<file path="config.mk">
export PLATFORM = ihp-sg13g2
export DESIGN_NAME = invol_arbiter_flat
export DESIGN_NICKNAME = d
export VERILOG_FILES = /design/src/rtl/invol_arbiter_if.sv /design/src/rtl/invol_arbiter.sv /design/src/flat_wrapper.sv
export SDC_FILE = /design/constraint.sdc
export NUM_CORES = 1
export LEC_CHECK = 0
export BUFFER_PORTS_ARGS = -buffer_cell sg13g2_buf_4
export CAP_MARGIN = 5
export CELL_PAD_IN_SITES_DETAIL_PLACEMENT = 1
export CELL_PAD_IN_SITES_GLOBAL_PLACEMENT = 2
export CORE_MARGIN = 20
export CORE_UTILIZATION = 41
export DETAILED_ROUTE_END_ITERATION = 16
export GPL_ROUTABILITY_DRIVEN = 0
export PLACE_DENSITY_LB_ADDON = 0.1
export SLEW_MARGIN = 20
export SYNTH_ARGS = -nofsm -noshare
export SYNTH_HDL_FRONTEND = slang
export SYNTH_SLANG_ARGS = --single-unit
</file>
<file path="constraint.sdc">
create_clock -name clk -period 3.9 [get_ports clk]
set_input_delay 0.975 -clock clk [delete_from_list [all_inputs] [get_ports clk]]
set_output_delay 0.975 -clock clk [all_outputs]
set_load 0.01 [all_outputs]
</file>
<file path="src/rtl/invol_arbiter_if.sv">
// Handshake bundle between the involuntary-response units, the command engine
// and invol_arbiter. The slave modport is the arbiter's view.
interface invol_arbiter_if #(
  parameter int NUNITS    = 5,
  parameter int UNIT_BITS = 3
);
  logic [NUNITS-1:0]    invol_req;
  logic [NUNITS-1:0]    req_mask;
  logic                 engine_idle;
  logic [NUNITS-1:0]    unit_cmd_done;
  logic                 clear_err;
  logic [NUNITS-1:0]    invol_grant;
  logic                 engine_claim;
  logic [UNIT_BITS-1:0] sel_unit;
  logic                 busy;
  logic                 timeout_err;
  logic [UNIT_BITS-1:0] timeout_unit;

  modport slave (
    input  invol_req, req_mask, engine_idle, unit_cmd_done, clear_err,
    output invol_grant, engine_claim, sel_unit, busy, timeout_err, timeout_unit
  );

  modport master (
    output invol_req, req_mask, engine_idle, unit_cmd_done, clear_err,
    input  invol_grant, engine_claim, sel_unit, busy, timeout_err, timeout_unit
  );
endinterface

</file>
<file path="src/rtl/invol_arbiter.sv">
// Round-robin arbiter for unsolicited unit responses: grants one unit while the
// command engine is idle, holds until that unit's done, with a stuck-unit watchdog.
module invol_arbiter #(
  parameter int NUNITS       = 5,
  parameter int UNIT_BITS    = 3,
  parameter int TIMEOUT      = 65535,
  parameter int TIMEOUT_BITS = 16
) (
  input  logic clk,
  input  logic rst_n,
  invol_arbiter_if.slave bus
);

  typedef enum logic [1:0] {
    ST_IDLE      = 2'd0,
    ST_GRANT     = 2'd1,
    ST_WAIT_DONE = 2'd2,
    ST_HOLDOFF   = 2'd3
  } state_t;

  state_t                  r_state;
  logic [UNIT_BITS-1:0]    r_last;
  logic [UNIT_BITS-1:0]    r_sel;
  logic [NUNITS-1:0]       r_grant;
  logic                    r_claim;
  logic                    r_busy;
  logic                    r_err;
  logic [UNIT_BITS-1:0]    r_err_unit;
  logic [TIMEOUT_BITS-1:0] r_wd;

  logic [NUNITS-1:0]       w_elig;
  logic                    w_found;
  logic [UNIT_BITS-1:0]    w_pick;

  // Scan starts just after the last served unit and wraps modulo NUNITS.
  function automatic logic [UNIT_BITS:0] rr_pick(
    input logic [NUNITS-1:0]    elig,
    input logic [UNIT_BITS-1:0] last
  );
    logic                 found;
    logic [UNIT_BITS-1:0] pick;
    logic [UNIT_BITS-1:0] idx;
    int                   cand;
    found = 1'b0;
    pick  = '0;
    for (int i = 1; i <= NUNITS; i++) begin
      cand = (int'(last) + i) % NUNITS;
      idx  = UNIT_BITS'(cand);
      if (!found && elig[idx]) begin
        found = 1'b1;
        pick  = idx;
      end else begin
        found = found;
      end
    end
    return {found, pick};
  endfunction

  // Eligible set and round-robin winner for the IDLE arbitration.
  always_comb begin
    w_elig             = bus.invol_req & bus.req_mask;
    {w_found, w_pick}  = rr_pick(w_elig, r_last);
  end

  // Arbiter FSM with registered outputs, watchdog and sticky error capture.
  always_ff @(posedge clk) begin
    if (!rst_n) begin
      r_state    <= ST_IDLE;
      r_last     <= UNIT_BITS'(NUNITS - 1);
      r_sel      <= '0;
      r_grant    <= '0;
      r_claim    <= 1'b0;
      r_busy     <= 1'b0;
      r_err      <= 1'b0;
      r_err_unit <= '0;
      r_wd       <= '0;
    end else begin
      r_grant <= '0;
      r_claim <= 1'b0;
      if (bus.clear_err) begin
        r_err      <= 1'b0;
        r_err_unit <= '0;
      end
      case (r_state)
        ST_IDLE: begin
          if (bus.engine_idle && w_found) begin
            r_sel   <= w_pick;
            r_busy  <= 1'b1;
            r_state <= ST_GRANT;
          end else begin
            r_busy  <= 1'b0;
          end
        end
        ST_GRANT: begin
          // Request or engine may have gone away since arbitration; abort quietly.
          if (bus.engine_idle && bus.invol_req[r_sel]) begin
            r_grant <= {{(NUNITS-1){1'b0}}, 1'b1} << r_sel;
            r_claim <= 1'b1;
            r_wd    <= '0;
            r_state <= ST_WAIT_DONE;
          end else begin
            r_busy  <= 1'b0;
            r_state <= ST_IDLE;
          end
        end
        ST_WAIT_DONE: begin
          if (r_wd != {TIMEOUT_BITS{1'b1}}) begin
            r_wd <= r_wd + {{(TIMEOUT_BITS-1){1'b0}}, 1'b1};
          end
          if (bus.unit_cmd_done[r_sel]) begin
            r_last  <= r_sel;
            r_state <= ST_HOLDOFF;
          end else if (r_wd == TIMEOUT_BITS'(TIMEOUT - 1)) begin
            // A same-cycle clear wins and this expiry is not recorded.
            if (!bus.clear_err) begin
              r_err <= 1'b1;
              if (!r_err) begin
                r_err_unit <= r_sel;
              end
            end
            r_last  <= r_sel;
            r_state <= ST_HOLDOFF;
          end
        end
        ST_HOLDOFF: begin
          r_busy  <= 1'b0;
          r_state <= ST_IDLE;
        end
        default: begin
          r_busy  <= 1'b0;
          r_state <= ST_IDLE;
        end
      endcase
    end
  end

  assign bus.invol_grant  = r_grant;
  assign bus.engine_claim = r_claim;
  assign bus.sel_unit     = r_sel;
  assign bus.busy         = r_busy;
  assign bus.timeout_err  = r_err;
  assign bus.timeout_unit = r_err_unit;

endmodule

</file>
<file path="src/flat_wrapper.sv">
// flat-port wrapper written by rule: the top's interface ports become plain ports
module invol_arbiter_flat 
#(
  parameter int NUNITS       = 5,
  parameter int UNIT_BITS    = 3,
  parameter int TIMEOUT      = 65535,
  parameter int TIMEOUT_BITS = 16
)
  (clk, rst_n, bus_invol_req, bus_req_mask, bus_engine_idle, bus_unit_cmd_done, bus_clear_err, bus_invol_grant, bus_engine_claim, bus_sel_unit, bus_busy, bus_timeout_err, bus_timeout_unit);
  invol_arbiter_if #(.NUNITS(NUNITS), .UNIT_BITS(UNIT_BITS)) bus_i ();
  input  logic clk;
  input  logic rst_n;
  input wire logic [$bits(bus_i.invol_req)-1:0] bus_invol_req;
  input wire logic [$bits(bus_i.req_mask)-1:0] bus_req_mask;
  input wire logic [$bits(bus_i.engine_idle)-1:0] bus_engine_idle;
  input wire logic [$bits(bus_i.unit_cmd_done)-1:0] bus_unit_cmd_done;
  input wire logic [$bits(bus_i.clear_err)-1:0] bus_clear_err;
  output wire logic [$bits(bus_i.invol_grant)-1:0] bus_invol_grant;
  output wire logic [$bits(bus_i.engine_claim)-1:0] bus_engine_claim;
  output wire logic [$bits(bus_i.sel_unit)-1:0] bus_sel_unit;
  output wire logic [$bits(bus_i.busy)-1:0] bus_busy;
  output wire logic [$bits(bus_i.timeout_err)-1:0] bus_timeout_err;
  output wire logic [$bits(bus_i.timeout_unit)-1:0] bus_timeout_unit;
  assign bus_i.invol_req = bus_invol_req;
  assign bus_i.req_mask = bus_req_mask;
  assign bus_i.engine_idle = bus_engine_idle;
  assign bus_i.unit_cmd_done = bus_unit_cmd_done;
  assign bus_i.clear_err = bus_clear_err;
  assign bus_invol_grant = bus_i.invol_grant;
  assign bus_engine_claim = bus_i.engine_claim;
  assign bus_sel_unit = bus_i.sel_unit;
  assign bus_busy = bus_i.busy;
  assign bus_timeout_err = bus_i.timeout_err;
  assign bus_timeout_unit = bus_i.timeout_unit;
  invol_arbiter #(.NUNITS(NUNITS), .UNIT_BITS(UNIT_BITS), .TIMEOUT(TIMEOUT), .TIMEOUT_BITS(TIMEOUT_BITS)) u_core (.clk(clk), .rst_n(rst_n), .bus(bus_i));
endmodule
</file>
# After elaboration in Yosys (flattened, before gate mapping)

Index checks and enable logic that the tools add are counted.

Output and inout bits: 14
Bits of input ports: 19
Word-level logic and storage cells: 108
Register bits: 35

$lt $le $gt $ge: 6
Bitwise gates (word level): 1
Eq/ne operators: 10
Div/mod/pow operators: 5
Multiplexer cells: 49
Add/subtract/negate cells: 6
Reduce and logical (&&, ||, !) cells: 21
Shift operators: 1

Operators with widths:

| cell                  | number |
|---|---|
| $mod 32x4->32 const B | 5 |
| $mux 3                | 13 |
| $mux 16               | 2 |
| $pmux 16 s2           | 1 |
| $lt 3x4->1 const B    | 6 |
| $bmux 1 s3            | 7 |
| $mux 1                | 20 |
| $add 16x1->16 const B | 1 |
| $eq 16x16->1 const B  | 1 |
| $ne 16x16->1 const B  | 1 |
| $reduce_and 2->1      | 5 |
| $add 3x2->4 const B   | 2 |
| $add 3x3->4 const B   | 2 |
| $mux 2                | 4 |
| $pmux 2 s4            | 1 |
| $logic_and 1x1->1     | 6 |
| $ne 2x1->1 const B    | 3 |
| $reduce_and 3->1      | 2 |
| $and 5x5->5           | 1 |
| $shl 1x3->5 const A   | 1 |
| $add 3x1->4 const B   | 1 |
| $eq 2x2->1 const B    | 2 |
| $logic_not 1->1       | 4 |
| $reduce_bool 2->1     | 2 |
| 6 further kinds       | 6 |

# Depth between registers and ports, before layout

Gate-level depths: netlist of the first run.

Depth after elaboration: 20
Mapped depth: 11
Depth with buffers taken out: 8

# Least setup slack after synthesis of the first run

Ideal clock, no wire load.

Path kind: input-to-reg
Start point: input bus_req_mask[3]
End point: register u_core.r_sel[1] (netlist: u_core.bus.sel_unit[1])
Required time: 3,761 ps
Data arrival time: 1,974 ps
Buffers on the path: 1
Setup time: 139 ps
Stages: 9
Setup slack: 1,788 ps
Cells stage by stage: nand2_1 -> a21oi_1 -> nor3_1 -> o21ai_1 -> or4_1 -> nand3b_1 -> buf_4 -> a221oi_1 -> a221oi_1

Cells in the longest elaborated chain, start to end: 18
Elaborated cells on any way between the ends: 31
Classes of those cells: mux (20); bitwise (1); reduce/logical (10)

RTL lines:

| element                      | RTL line            | text |
|---|---|---|
| start: declaration           | flat_wrapper.sv:14  | `input wire logic [$bits(bus_i.req_mask)-1:0] bus_req_mask;` |
| $and 5x5->5 *                | invol_arbiter.sv:61 | `w_elig = bus.invol_req & bus.req_mask;` |
| $bmux 1 s3                   | invol_arbiter.sv:49 | `if (!found && elig[idx]) begin` |
| $mux 1 (not written as such) | invol_arbiter.sv:49 |  |
| $mux 1                       | invol_arbiter.sv:49 |  |
| $logic_not 1->1              | invol_arbiter.sv:49 |  |
| $logic_and 1x1->1            | invol_arbiter.sv:49 |  |
| $mux 1                       | invol_arbiter.sv:49 |  |
| $logic_not 1->1              | invol_arbiter.sv:49 |  |
| [... 2 more ...]             | -                   |  |
| $logic_not 1->1              | invol_arbiter.sv:49 |  |
| $logic_and 1x1->1            | invol_arbiter.sv:49 |  |
| $mux 1                       | invol_arbiter.sv:49 |  |
| $logic_not 1->1              | invol_arbiter.sv:49 |  |
| $logic_and 1x1->1            | invol_arbiter.sv:49 |  |
| $mux 1                       | invol_arbiter.sv:49 |  |
| $logic_and 1x1->1            | invol_arbiter.sv:86 | `if (bus.engine_idle && w_found) begin` |
| $reduce_and 2->1 (no line)   | -                   |  |
| end signal: assignment       | invol_arbiter.sv:87 | `r_sel <= w_pick;` |
| end: declaration             | invol_arbiter.sv:23 | `logic [UNIT_BITS-1:0] r_sel;` |

Mark *: on every way between the ends. The rest lies on a longest branch, timed or not. The select of a mux whose other input is x is not followed.
A chain may end at the register's enable or synchronous reset.

# Final worst setup path of the first run

Start point: input bus_req_mask[2]
End point: register u_core.r_sel[1] (netlist: u_core.bus.sel_unit[1])

Same word-level chain as after synthesis.

==> results.sh, run 1 <==
export IMPL_arrival_ns=2.34
export IMPL_worst_pin_slew_ns=0.3677
export IMPL_ys_seq_elements=35
export IMPL_grtUsagemetal3_pct=10.99
export IMPL_n_antenna_cell=0
export IMPL_drv_fanout=0
export IMPL_drt_wl_total_um=9256
export IMPL_cpMaxStageDelayCell="nand3b_1"
export IMPL_placedCellCount=355
export IMPL_holdPathEnd="u_core.r_state[0]$_SDFFE_PN0P_"
export IMPL_netlist_instances=287
export IMPL_sequentialPowerShare_pct=65.6
export IMPL_dr_first_iter_drc_count=136
export IMPL_cts_tree="built"
export IMPL_n_fill_cell=718
export IMPL_pin_count=33
export IMPL_yosysSeqAreaShare_pct=38.91
export IMPL_layoutNonFillerInstCount=369
export IMPL_yosysTopAreaCell="dfrbpq_1"
export IMPL_status="finished clean"
export IMPL_cts_setup_buffers=0
export IMPL_grt_usage_pct=6.645
export IMPL_clock_sinks=35
export IMPL_num_vias=2170
export IMPL_fin_crit_sh_pct=57.63
export IMPL_die_y_um=143.7
export IMPL_reg2regPathDepth=10
export IMPL_chipWidth_um=143.7
export IMPL_grt_pass1_vias=2363
export IMPL_hold_viol=0
export IMPL_core_area_um2=10140
export IMPL_gr_usage_metal4_pct=0
export IMPL_critPathTopFamily="simple AND/OR/NAND/NOR gates"
export IMPL_nNetsFinal=385
export IMPL_numCtsBuffers=9
export IMPL_initial_core_util_pct=43.45
export IMPL_dr_pass1_iters=4
export IMPL_cpMostUsedCell="a221oi_1"
export IMPL_drv_cap=0
export IMPL_reg2reg_to="u_core.bus.sel_unit[1]$_SDFFE_PN0P_"
export IMPL_worstReg2RegStart="u_core.r_last[2]$_SDFFE_PN1P_"
export IMPL_drive_gt1_share_pct=12.20
export IMPL_synth_area_per_cell_um2=15.36
export IMPL_grt_overflow=0
export IMPL_endpoint_kind="flop"
export IMPL_yosysUniqueCellTypes=32
export IMPL_p_leak_nw=297.5
export IMPL_maxSlewViolCount=0
export IMPL_hold_path_depth=1
export IMPL_cts_resized=0
export IMPL_cp_cell_sequence="buf_4, nand2_1, a21oi_1, nor3_1, o21ai_1, or4_1, nand3b_1, a221oi_1, a221oi_1"
export IMPL_hp_class="flop to flop"
export IMPL_setup_tns_final_ns=0
export IMPL_root_buffer="buf_4"
export IMPL_yosysTopAreaCellShare_pct=38.91
export IMPL_synthTopCellsByArea="dfrbpq_1, mux2_1, nor2_1, nand2_1, o21ai_1"
export IMPL_grt_pass1_wl_um=15250
export IMPL_power_frac_comb_pct=11.2
export IMPL_io_buffers=32
export IMPL_ys_warn_count=1
export IMPL_hold_path_startpoint="u_core.r_state[0]$_SDFFE_PN0P_"
export IMPL_fmax_mhz=444.9
export IMPL_grtUsagemetal2_pct=16.16
export IMPL_p_int_w=0.0006177
export IMPL_hpwl_um=7515
export IMPL_fin_skew_ns=0.003269
export IMPL_row_count=26
export IMPL_grt_max_degree=9
export IMPL_ctsLongestPathBuffers=2
export IMPL_clk_latency_ns=0.22
export IMPL_required_ns=3.99
export IMPL_ctsHoldBuffers=0
export IMPL_irDropWorstVdd_v=0.002597
export IMPL_relSlewSlack_pct=85.34
export IMPL_cts_reportedPaths_clkPinSlew_ns=0.04
export IMPL_wire_per_inst_um=25.08
export IMPL_rsz0062_at_grt="no"
export IMPL_die_area_um2=20640
export IMPL_vias_per_cell=5.881
export IMPL_crit_type="input port to flop"
export IMPL_switching_share_pct=18.33
export IMPL_critPathBufInv=1
export IMPL_nWellTaps=0
export IMPL_critPathLaunchType="input port"
export IMPL_syn_area_um2=4407
export IMPL_ctsHtreeMaxLevel=3
export IMPL_power_per_cell_area_nw_per_um2=146.0
export IMPL_area_growth_pct=17.62
export IMPL_drc=0
export IMPL_p_clk_share_pct=23.2
export IMPL_busiest_layer="Metal2"
export IMPL_ant_nets=0
export IMPL_critPathMaxFanout=7
export IMPL_antenna_found_initial=0
export IMPL_cpPeakStageDelay_ns=0.24
export IMPL_switchingPower_w=0.0001387
export IMPL_setup_violations=0
export IMPL_period_needed_ns=2.248
export IMPL_reg2reg_slack_ns=1.89
==> final cells by class <==
type	count	area (um2)	area share, %
Inverter	13	74.39	1.435
Clock inverter	5	27.22	0.5250
Sequential cell	35	1715	33.08
Tie cell	35	254.0	4.900
Timing Repair Buffer	46	566.1	10.92
Clock buffer	9	130.6	2.520
Multi-Input combinational cell	226	2417	46.62
==> worst max path at each step <==
stage,from,end,slack [ns],depth (start not counted)
after floorplan,bus_req_mask[3],u_core.bus.sel_unit[1]$_SDFFE_PN0P_,1.79,9
after global placement,bus_invol_req[3],u_core.bus.sel_unit[1]$_SDFFE_PN0P_,1.52,9
after detailed placement,bus_invol_req[3],u_core.bus.sel_unit[1]$_SDFFE_PN0P_,1.46,9
after CTS,bus_invol_req[3],u_core.bus.sel_unit[1]$_SDFFE_PN0P_,1.70,9
after global routing,bus_invol_req[3],u_core.bus.sel_unit[1]$_SDFFE_PN0P_,1.49,9
final,bus_req_mask[2],u_core.bus.sel_unit[1]$_SDFFE_PN0P_,1.65,9
==> cell usage in the layout, fill, tap and decap left out, types with 8 or more instances in the layout <==
master	instances
buf_4	41
inv_1	16
buf_1	14
tiehi	35
nor2_1	36
mux2_1	17
xor2_1	10
a22oi_1	8
dfrbpq_1	35
nand2_1	29
o21ai_1	18
nor3_1	8
and2_1	12
a21oi_1	11
nand3_1	13
==> per-layer routing <==
layer / vias to the layer above / wire [um]
Metal4: 0 / 90
Metal3: 15 / 4311
Metal2: 995 / 4854
Metal5: - / 0
Metal1: 1160 / -
==> synthesized netlist by cell type, drive strengths merged <==
cell	number
or2	4
xor2	10
buf	12
tiehi	1
a221oi	6
nor4	7
a22oi	8
nor3	9
or4	3
nand4	4
nand3	13
inv	13
nand2b	7
nand3b	4
mux2	17
mux4	3
and2	12
nand2	29
nor2	37
and3	7
dfrbpq	35
a21o	5
xnor2	7
nor2b	5
o21ai	18
a21oi	11
==> registers in the layout, summed over array words and instances, names as in the netlist <==
register,cells
u_core.bus.busy,1
u_core.r_wd,16
u_core.bus.sel_unit,3
u_core.bus.timeout_err,1
u_core.bus.timeout_unit,3
u_core.bus.invol_grant,5
u_core.r_last,3
u_core.bus.engine_claim,1
u_core.r_state,2
==> worst register-to-register path: stages (launching register included) <==
cell	delay (ns)
dfrbpq_1	0.24
buf_1	0.20
buf_1	0.19
nand2b_1	0.17
a21oi_1	0.10
nor3_1	0.08
o21ai_1	0.22
or4_1	0.17
nand3b_1	0.24
a221oi_1	0.16
a221oi_1	0.10
==> kinds of logic after synthesis <==
| kind of cell | count (synthesis) | synth area share, % |
|---|---|---|
| mux | 20 | 9.593 |
| buf+inv | 25 | 6.093 |
| other cells | 1 | 0.1647 |
| compound gates | 48 | 11.36 |
| simple gates | 141 | 28.29 |
| flops | 35 | 38.91 |
| xor+xnor | 17 | 5.599 |
==> power by group through the flow <==
stage	registers, W	clock network, W	logic (W)
2_1_floorplan	0.000500	0	0.0000567
3_5_place_dp	0.000502	0	0.0000842
3_3_place_gp	0.000502	0	0.0000840
5_1_grt	0.000496	0.000197	0.0000947
6_report	0.000496	0.000175	0.0000849
4_1_cts	0.000496	0.000183	0.0000846
==> stage by stage <==
stage / hold WS (ns) / area [um2] / utilization, % / setup slack (ns) / power (W)
finish: 0.2993 / 5184 / 51.11 / 1.652 / 0.0007567
global placement: 0.2831 / 5026 / 49.55 / 1.522 / 0.0005860
global route: 0.3176 / 5184 / 51.11 / 1.488 / 0.0007882
floorplan: 0.2596 / 4654 / - / 1.788 / 0.0005572
detailed placement: 0.2875 / 5026 / 49.55 / 1.456 / 0.0005864
CTS: 0.3008 / 5184 / 51.11 / 1.695 / 0.0007634
(Power assumes the default switching activity.)
==> run 2: changes to the inputs <==
Settings changed: ABC_AREA from default to 1, CORE_UTILIZATION 41 to 36.
Clock period 3.9 ns to 2.1 ns, I/O delays scaled along.
==> run 2 against run 1 <==
  * Die area rose by 5.7%
  * Global-route usage is 0.63 points lower
  * Critical path depth unchanged
  * Flip-flop and latch count stayed put
  * Worst setup slack worse by 1.2 ns
  * Critical path type is now flop to flop
==> results.sh, run 2 <==
export IMPL_status="finished clean"
export IMPL_nWellTaps=0
export IMPL_yosysSeqAreaShare_pct=41.07
export IMPL_fin_skew_ns=0.005958
export IMPL_drc=0
export IMPL_n_fill_cell=850
export IMPL_crit_type="flop to flop"
export IMPL_ant_nets=0
export IMPL_power_per_cell_area_nw_per_um2=297.3
export IMPL_grt_pass1_wl_um=14760
export IMPL_final_common_cell="nand2_1"
export IMPL_ys_seq_elements=35
export IMPL_area_growth_pct=22.16
export IMPL_synthTopCellsByArea="dfrbpq_1, nand2_1, nor2_1, nand3_1, nor3_1"
export IMPL_p_leak_nw=342.5
export IMPL_nNetsFinal=435
export IMPL_syn_area_um2=4175
export IMPL_antenna_found_initial=0
export IMPL_hpwl_um=7400
export IMPL_chipWidth_um=147.7
export IMPL_numCtsBuffers=9
export IMPL_io_buffers=32
export IMPL_hp_class="flop to flop"
export IMPL_regMostFlops="u_core.r_wd"
export IMPL_die_y_um=147.7
export IMPL_num_vias=2234
export IMPL_drt_wl_total_um=9169
export IMPL_dr_pass1_iters=4
export IMPL_yosysTopAreaCell="dfrbpq_1"
export IMPL_yosysUniqueCellTypes=25
export IMPL_ys_warn_count=1
export IMPL_rsz0062_at_grt="no"
export IMPL_cts_tree="built"
export IMPL_ctsLongestPathBuffers=2
export IMPL_place_area_um2=4906
export IMPL_row_count=27
export IMPL_drv_cap=0
export IMPL_critPathMaxFanout=6
export IMPL_period_needed_ns=1.643
export IMPL_drv_fanout=0
export IMPL_hold_slack_ns=0.3031
export IMPL_fmax_mhz=608.5
export IMPL_metal2_length_um=5038
export IMPL_drive_gt1_share_pct=16.95
export IMPL_initial_core_util_pct=38.05
export IMPL_yosysTopAreaCellShare_pct=41.07
export IMPL_endpoint_kind="flop"
export IMPL_clk_latency_ns=0.22
export IMPL_yosysMostFrequentCell="nand2_1"
export IMPL_wl_metal3_um=4100
export IMPL_fin_area_um2=5100
export IMPL_wire_per_inst_um=21.88
export IMPL_clock_sinks=35
export IMPL_die_area_um2=21810
export IMPL_cts_reportedPaths_clkPinSlew_ns=0.04
export IMPL_core_area_um2=10970
export IMPL_setup_tns_final_ns=0
export IMPL_n_antenna_cell=0
export IMPL_arrival_ns=1.75
export IMPL_grt_overflow=0
export IMPL_ys_flop_type="dfrbpq_1"
export IMPL_ctsHtreeMaxLevel=3
export IMPL_hold_viol=0
export IMPL_synth_area_per_cell_um2=12.46
export IMPL_grt_usage_pct=6.011
export IMPL_relSlewSlack_pct=87.14
export IMPL_layout_common_cells="nand2_1, nor2_1, buf_4"
export IMPL_synth_common_cells="nand2_1, nor2_1, inv_1"
export IMPL_critPathLaunchType="flop"
export IMPL_root_buffer="buf_4"
export IMPL_fin_crit_sh_pct=78.26
export IMPL_worst_pin_slew_ns=0.3225
export IMPL_vias_per_cell=5.332
export IMPL_largest_reg_flops=16
export IMPL_irDropWorstVdd_v=0.002557
export IMPL_grt_pass1_vias=2419
export IMPL_metal4_length_um=30
export IMPL_cts_resized=0
export IMPL_setup_violations=0
export IMPL_maxSlewViolCount=0
export IMPL_required_ns=2.21
export IMPL_grt_max_degree=9
export IMPL_pin_count=33
export IMPL_dr_first_iter_drc_count=74
export IMPL_netlist_instances=335
## run 2: changes by cell type after synthesis, moves of 10 or more
| cell | previous run | this run |
|---|---|---|
| nor3_1 | 8 | 25 |
| nand3_1 | 13 | 27 |
| nor2_1 | 36 | 51 |
| nand2_2 | 0 | 11 |
| a21oi_1 | 11 | 23 |
| inv_1 | 11 | 36 |
| mux2_1 | 17 | 0 |
| xor2_1 | 10 | 0 |
| nand2_1 | 29 | 66 |
## run 2: per-stage QoR
stage	power, W	setup slack, ns	cells	util (%)
6_report	0.001516	0.4566	419	46.48
5_1_grt	0.001588	0.2289	419	46.48
4_1_cts	0.001528	0.1954	416	46.15
3_5_place_dp	0.001192	0.03085	402	44.71
3_3_place_gp	0.001189	0.04705	402	44.71
2_1_floorplan	0.001103	0.5263	369	-
## run 2: where the power goes
group	total [W]	internal [W]	switching [W]
Sequential	0.000949	0.000927	0.0000214
Clock	0.000332	0.000164	0.000167
Combinational	0.000236	0.0000913	0.000144
Total	0.00152	0.00118	0.000333
## run 2: routing by layer
metal	part of all wire (%)	track usage, %	vias up
Metal1	-	-	1236
Metal2	55	14.92	990
Metal3	45	9.748	8
Metal4	0.33	0	0
Metal5	0	0	-
## run 2: logic make-up after synthesis
group | count (synthesis) | share of synthesized area (%)
AO/OA/AOI/OAI | 40 | 8.996
flip-flops | 35 | 41.07
buffers and inverters | 44 | 6.432
other | 1 | 0.1738
AND/OR/NAND/NOR | 215 | 43.33
## run 2: final timing paths
path | depth (start not counted) | end | slack (ns) | startpoint
setup / recovery | 9 | u_core.r_last[2]$_SDFFE_PN1P_ | 0.46 | u_core.r_wd[13]$_SDFFE_PN0P_
hold reg to reg | 2 | u_core.r_wd[13]$_SDFFE_PN0P_ | 0.30 | u_core.r_wd[13]$_SDFFE_PN0P_
hold / removal | 2 | u_core.r_wd[13]$_SDFFE_PN0P_ | 0.30 | u_core.r_wd[13]$_SDFFE_PN0P_
setup reg to reg | 9 | u_core.r_last[2]$_SDFFE_PN1P_ | 0.46 | u_core.r_wd[13]$_SDFFE_PN0P_
## run 2: worst max-delay path: stages (launching register included)
cell	delay, ns
dfrbpq_1	0.20
nand2_1	0.05
inv_1	0.05
nand3_1	0.07
nor4_1	0.25
nand4_1	0.36
nand2b_1	0.11
nand2_1	0.20
o21ai_1	0.14
a21o_1	0.09
## run 2: final cells by class
type | count | area [um2] | area share, %
sequential | 35 | 1715 | 33.62
clock buffer | 9 | 130.6 | 2.561
multi-input combinational | 255 | 2185 | 42.83
inverter | 41 | 243.1 | 4.767
clock inverter | 5 | 27.22 | 0.5336
tie | 35 | 254.0 | 4.980
timing repair buffer | 39 | 546.1 | 10.71
## run 2: what timing repair did
action,4_1_cts,5_1_grt
hold buffers,0,0
setup buffers,0,3
setup endpoints to repair,0,2
==> run 3: changes to the inputs <==
Clock period 2.1 ns to 1.6 ns, I/O delays scaled along.
==> run 3 against run 2 <==
  * Utilization increased by 3.6 points
  * Non-clock buffer count grew 43
  * Flip-flop and latch count did not move
  * Cell area rose by 7.7%
  * Cell count is 10% higher
  * Routed wire length rose by 6.5%
  * Worst setup slack got worse by 0.38 ns
  * Maximum frequency rose by 8.0%
  * Worst hold slack worse by 0.00094 ns
  * Register-to-register slack worse by 0.38 ns
  * Clock power up 32%
  * Combinational power grew 49%
==> results.sh, run 3 (synthesis results as in run 2) <==
export IMPL_clk_latency_ns=0.22
export IMPL_core_area_um2=10970
export IMPL_p_int_w=0.001575
export IMPL_num_vias=2451
export IMPL_layout_common_cells="nand2_1, buf_1, nor2_1"
export IMPL_drv_cap=0
export IMPL_grt_overflow=0
export IMPL_period_needed_ns=1.521
export IMPL_clock_sinks=35
export IMPL_metal4_length_um=194
export IMPL_setup_violations=0
export IMPL_crit_type="flop to flop"
export IMPL_irDropWorstVdd_v=0.005170
export IMPL_p_leak_nw=318.0
export IMPL_rsz0062_at_grt="yes"
export IMPL_drv_fanout=0
export IMPL_antenna_found_initial=0
export IMPL_die_area_um2=21810
export IMPL_placedCellCount=419
export IMPL_chipWidth_um=147.7
export IMPL_hold_slack_ns=0.3022
export IMPL_required_ns=1.68
export IMPL_ctsLongestPathBuffers=2
export IMPL_cts_reportedPaths_clkPinSlew_ns=0.04
export IMPL_ctsHtreeMaxLevel=3
export IMPL_cpMaxStageDelayCell="dfrbpq_1"
export IMPL_ant_nets=0
export IMPL_hp_class="flop to flop"
export IMPL_grt_pass1_wl_um=15000
export IMPL_regMostFlops="u_core.r_wd"
export IMPL_nNetsFinal=478
export IMPL_row_count=27
export IMPL_area_growth_pct=31.59
export IMPL_power_frac_comb_pct=17.3
export IMPL_fin_crit_sh_pct=95.08
export IMPL_cp_cell_sequence="nand2_2, nor2_2, nand3_1, buf_1, buf_1, buf_1, buf_1, buf_1, buf_1, buf_1, buf_1, buf_1, buf_1, nor2_1, nor2_1, nor3_1"
export IMPL_status="finished clean"
export IMPL_hold_viol=0
export IMPL_grt_usage_pct=6.007
export IMPL_die_y_um=147.7
export IMPL_critPathMaxFanout=3
export IMPL_critPathLaunchType="flop"
export IMPL_largest_reg_flops=16
export IMPL_sequentialPowerShare_pct=61.1
export IMPL_worst_pin_slew_ns=0.2727
export IMPL_cts_tree="built"
export IMPL_wire_per_inst_um=21.15
export IMPL_vias_per_cell=5.305
export IMPL_drt_wl_total_um=9769
export IMPL_dr_pass1_iters=4
export IMPL_numCtsBuffers=9
export IMPL_nWellTaps=0
export IMPL_relSlewSlack_pct=89.12
export IMPL_cpMostUsedCell="buf_1"
export IMPL_fmax_mhz=657.3
export IMPL_p_clk_share_pct=21.6
export IMPL_drc=0
export IMPL_fin_skew_ns=0.008727
export IMPL_initial_core_util_pct=38.05
export IMPL_metal2_length_um=5372
export IMPL_layoutNonFillerInstCount=462
export IMPL_fin_area_um2=5494
export IMPL_hpwl_um=7580
export IMPL_grt_max_degree=9
export IMPL_wl_metal3_um=4202
export IMPL_n_antenna_cell=0
export IMPL_setup_ws_ns=0.07864
export IMPL_final_common_cell="nand2_1"
export IMPL_pin_count=33
export IMPL_place_area_um2=5031
export IMPL_root_buffer="buf_4"
export IMPL_maxSlewViolCount=0
export IMPL_dp_slack_ns=-0.1237
export IMPL_arrival_ns=1.60
export IMPL_drive_gt1_share_pct=21.21
export IMPL_io_buffers=32
export IMPL_ctsHoldBuffers=0
export IMPL_cpPeakStageDelay_ns=0.21
export IMPL_grt_pass1_vias=2488
export IMPL_switchingPower_w=0.0004579
export IMPL_dr_first_iter_drc_count=120
export IMPL_switching_share_pct=22.52
export IMPL_power_per_cell_area_nw_per_um2=370.1
export IMPL_endpoint_kind="flop"
[run 3: cell types whose count changed in the layout (fill, tap and decap cells not counted), moves of 5 or more]
cell / delta
nor2_2: +7
buf_1: +43
nor2_1: -7
dfrbpq_2: +5
dfrbpq_1: -5
nand2_1: -14
nand2_2: +14
[run 3: cell type report]
class | instances | area, um2
inverter | 41 | 244.9
timing repair buffer | 82 | 852.8
sequential | 35 | 1724
clock buffer | 9 | 130.6
tie | 35 | 254.0
clock inverter | 5 | 27.22
fill | 836 | 5479
multi-input combinational | 255 | 2261
[run 3: metrics by stage]
stage / setup TNS (ns) / power (W) / util, %
after global placement: -0.2579 / 0.001573 / 45.85
final: 0 / 0.002034 / 50.07
after global routing: -0.2074 / 0.002135 / 50.07
after CTS: 0 / 0.002017 / 47.29
after floorplan: 0 / 0.001448 / -
after detailed placement: -0.4176 / 0.001577 / 45.85
[run 3: final timing paths]
check | start | endpoint | slack (ns) | depth (start not counted)
worst max-delay path | u_core.r_wd[1]$_SDFFE_PN0P_ | u_core.r_wd[6]$_SDFFE_PN0P_ | 0.08 | 16
worst max register to register | u_core.r_wd[1]$_SDFFE_PN0P_ | u_core.r_wd[6]$_SDFFE_PN0P_ | 0.08 | 16
worst min register to register | u_core.r_wd[13]$_SDFFE_PN0P_ | u_core.r_wd[13]$_SDFFE_PN0P_ | 0.30 | 2
worst min-delay path | u_core.r_wd[13]$_SDFFE_PN0P_ | u_core.r_wd[13]$_SDFFE_PN0P_ | 0.30 | 2
[run 3: metal layers]
layer   global-route usage [%]  vias to the layer above  share of wire, %
Metal1                       -                     1330                 -
Metal4                 0.08551                        0               2.0
Metal2                   14.99                     1092                55
Metal5                       0                        -                 0
Metal3                   9.618                       29                43
[run 3: power by group through the flow]
stage,sequential [W],clock (W),combinational [W]
after global routing,0.00124,0.000495,0.000396
after floorplan,0.00125,0,0.000194
final,0.00124,0.000439,0.000352
after CTS,0.00124,0.000453,0.000324
after global placement,0.00126,0,0.000318
after detailed placement,0.00125,0,0.000322
[run 3: worst max-delay path: cells and delay by family, from the launching register on]
family                 cells  cell delay (ns)
buffers and inverters     10             0.68
and+or+nand+nor            6             0.48
DFF                        1             0.21
[run 3: repair_timing]
action / CTS / global route
gates resized for setup: 0 / 27
setup buffers: 0 / 29
setup endpoints to repair: 0 / 19
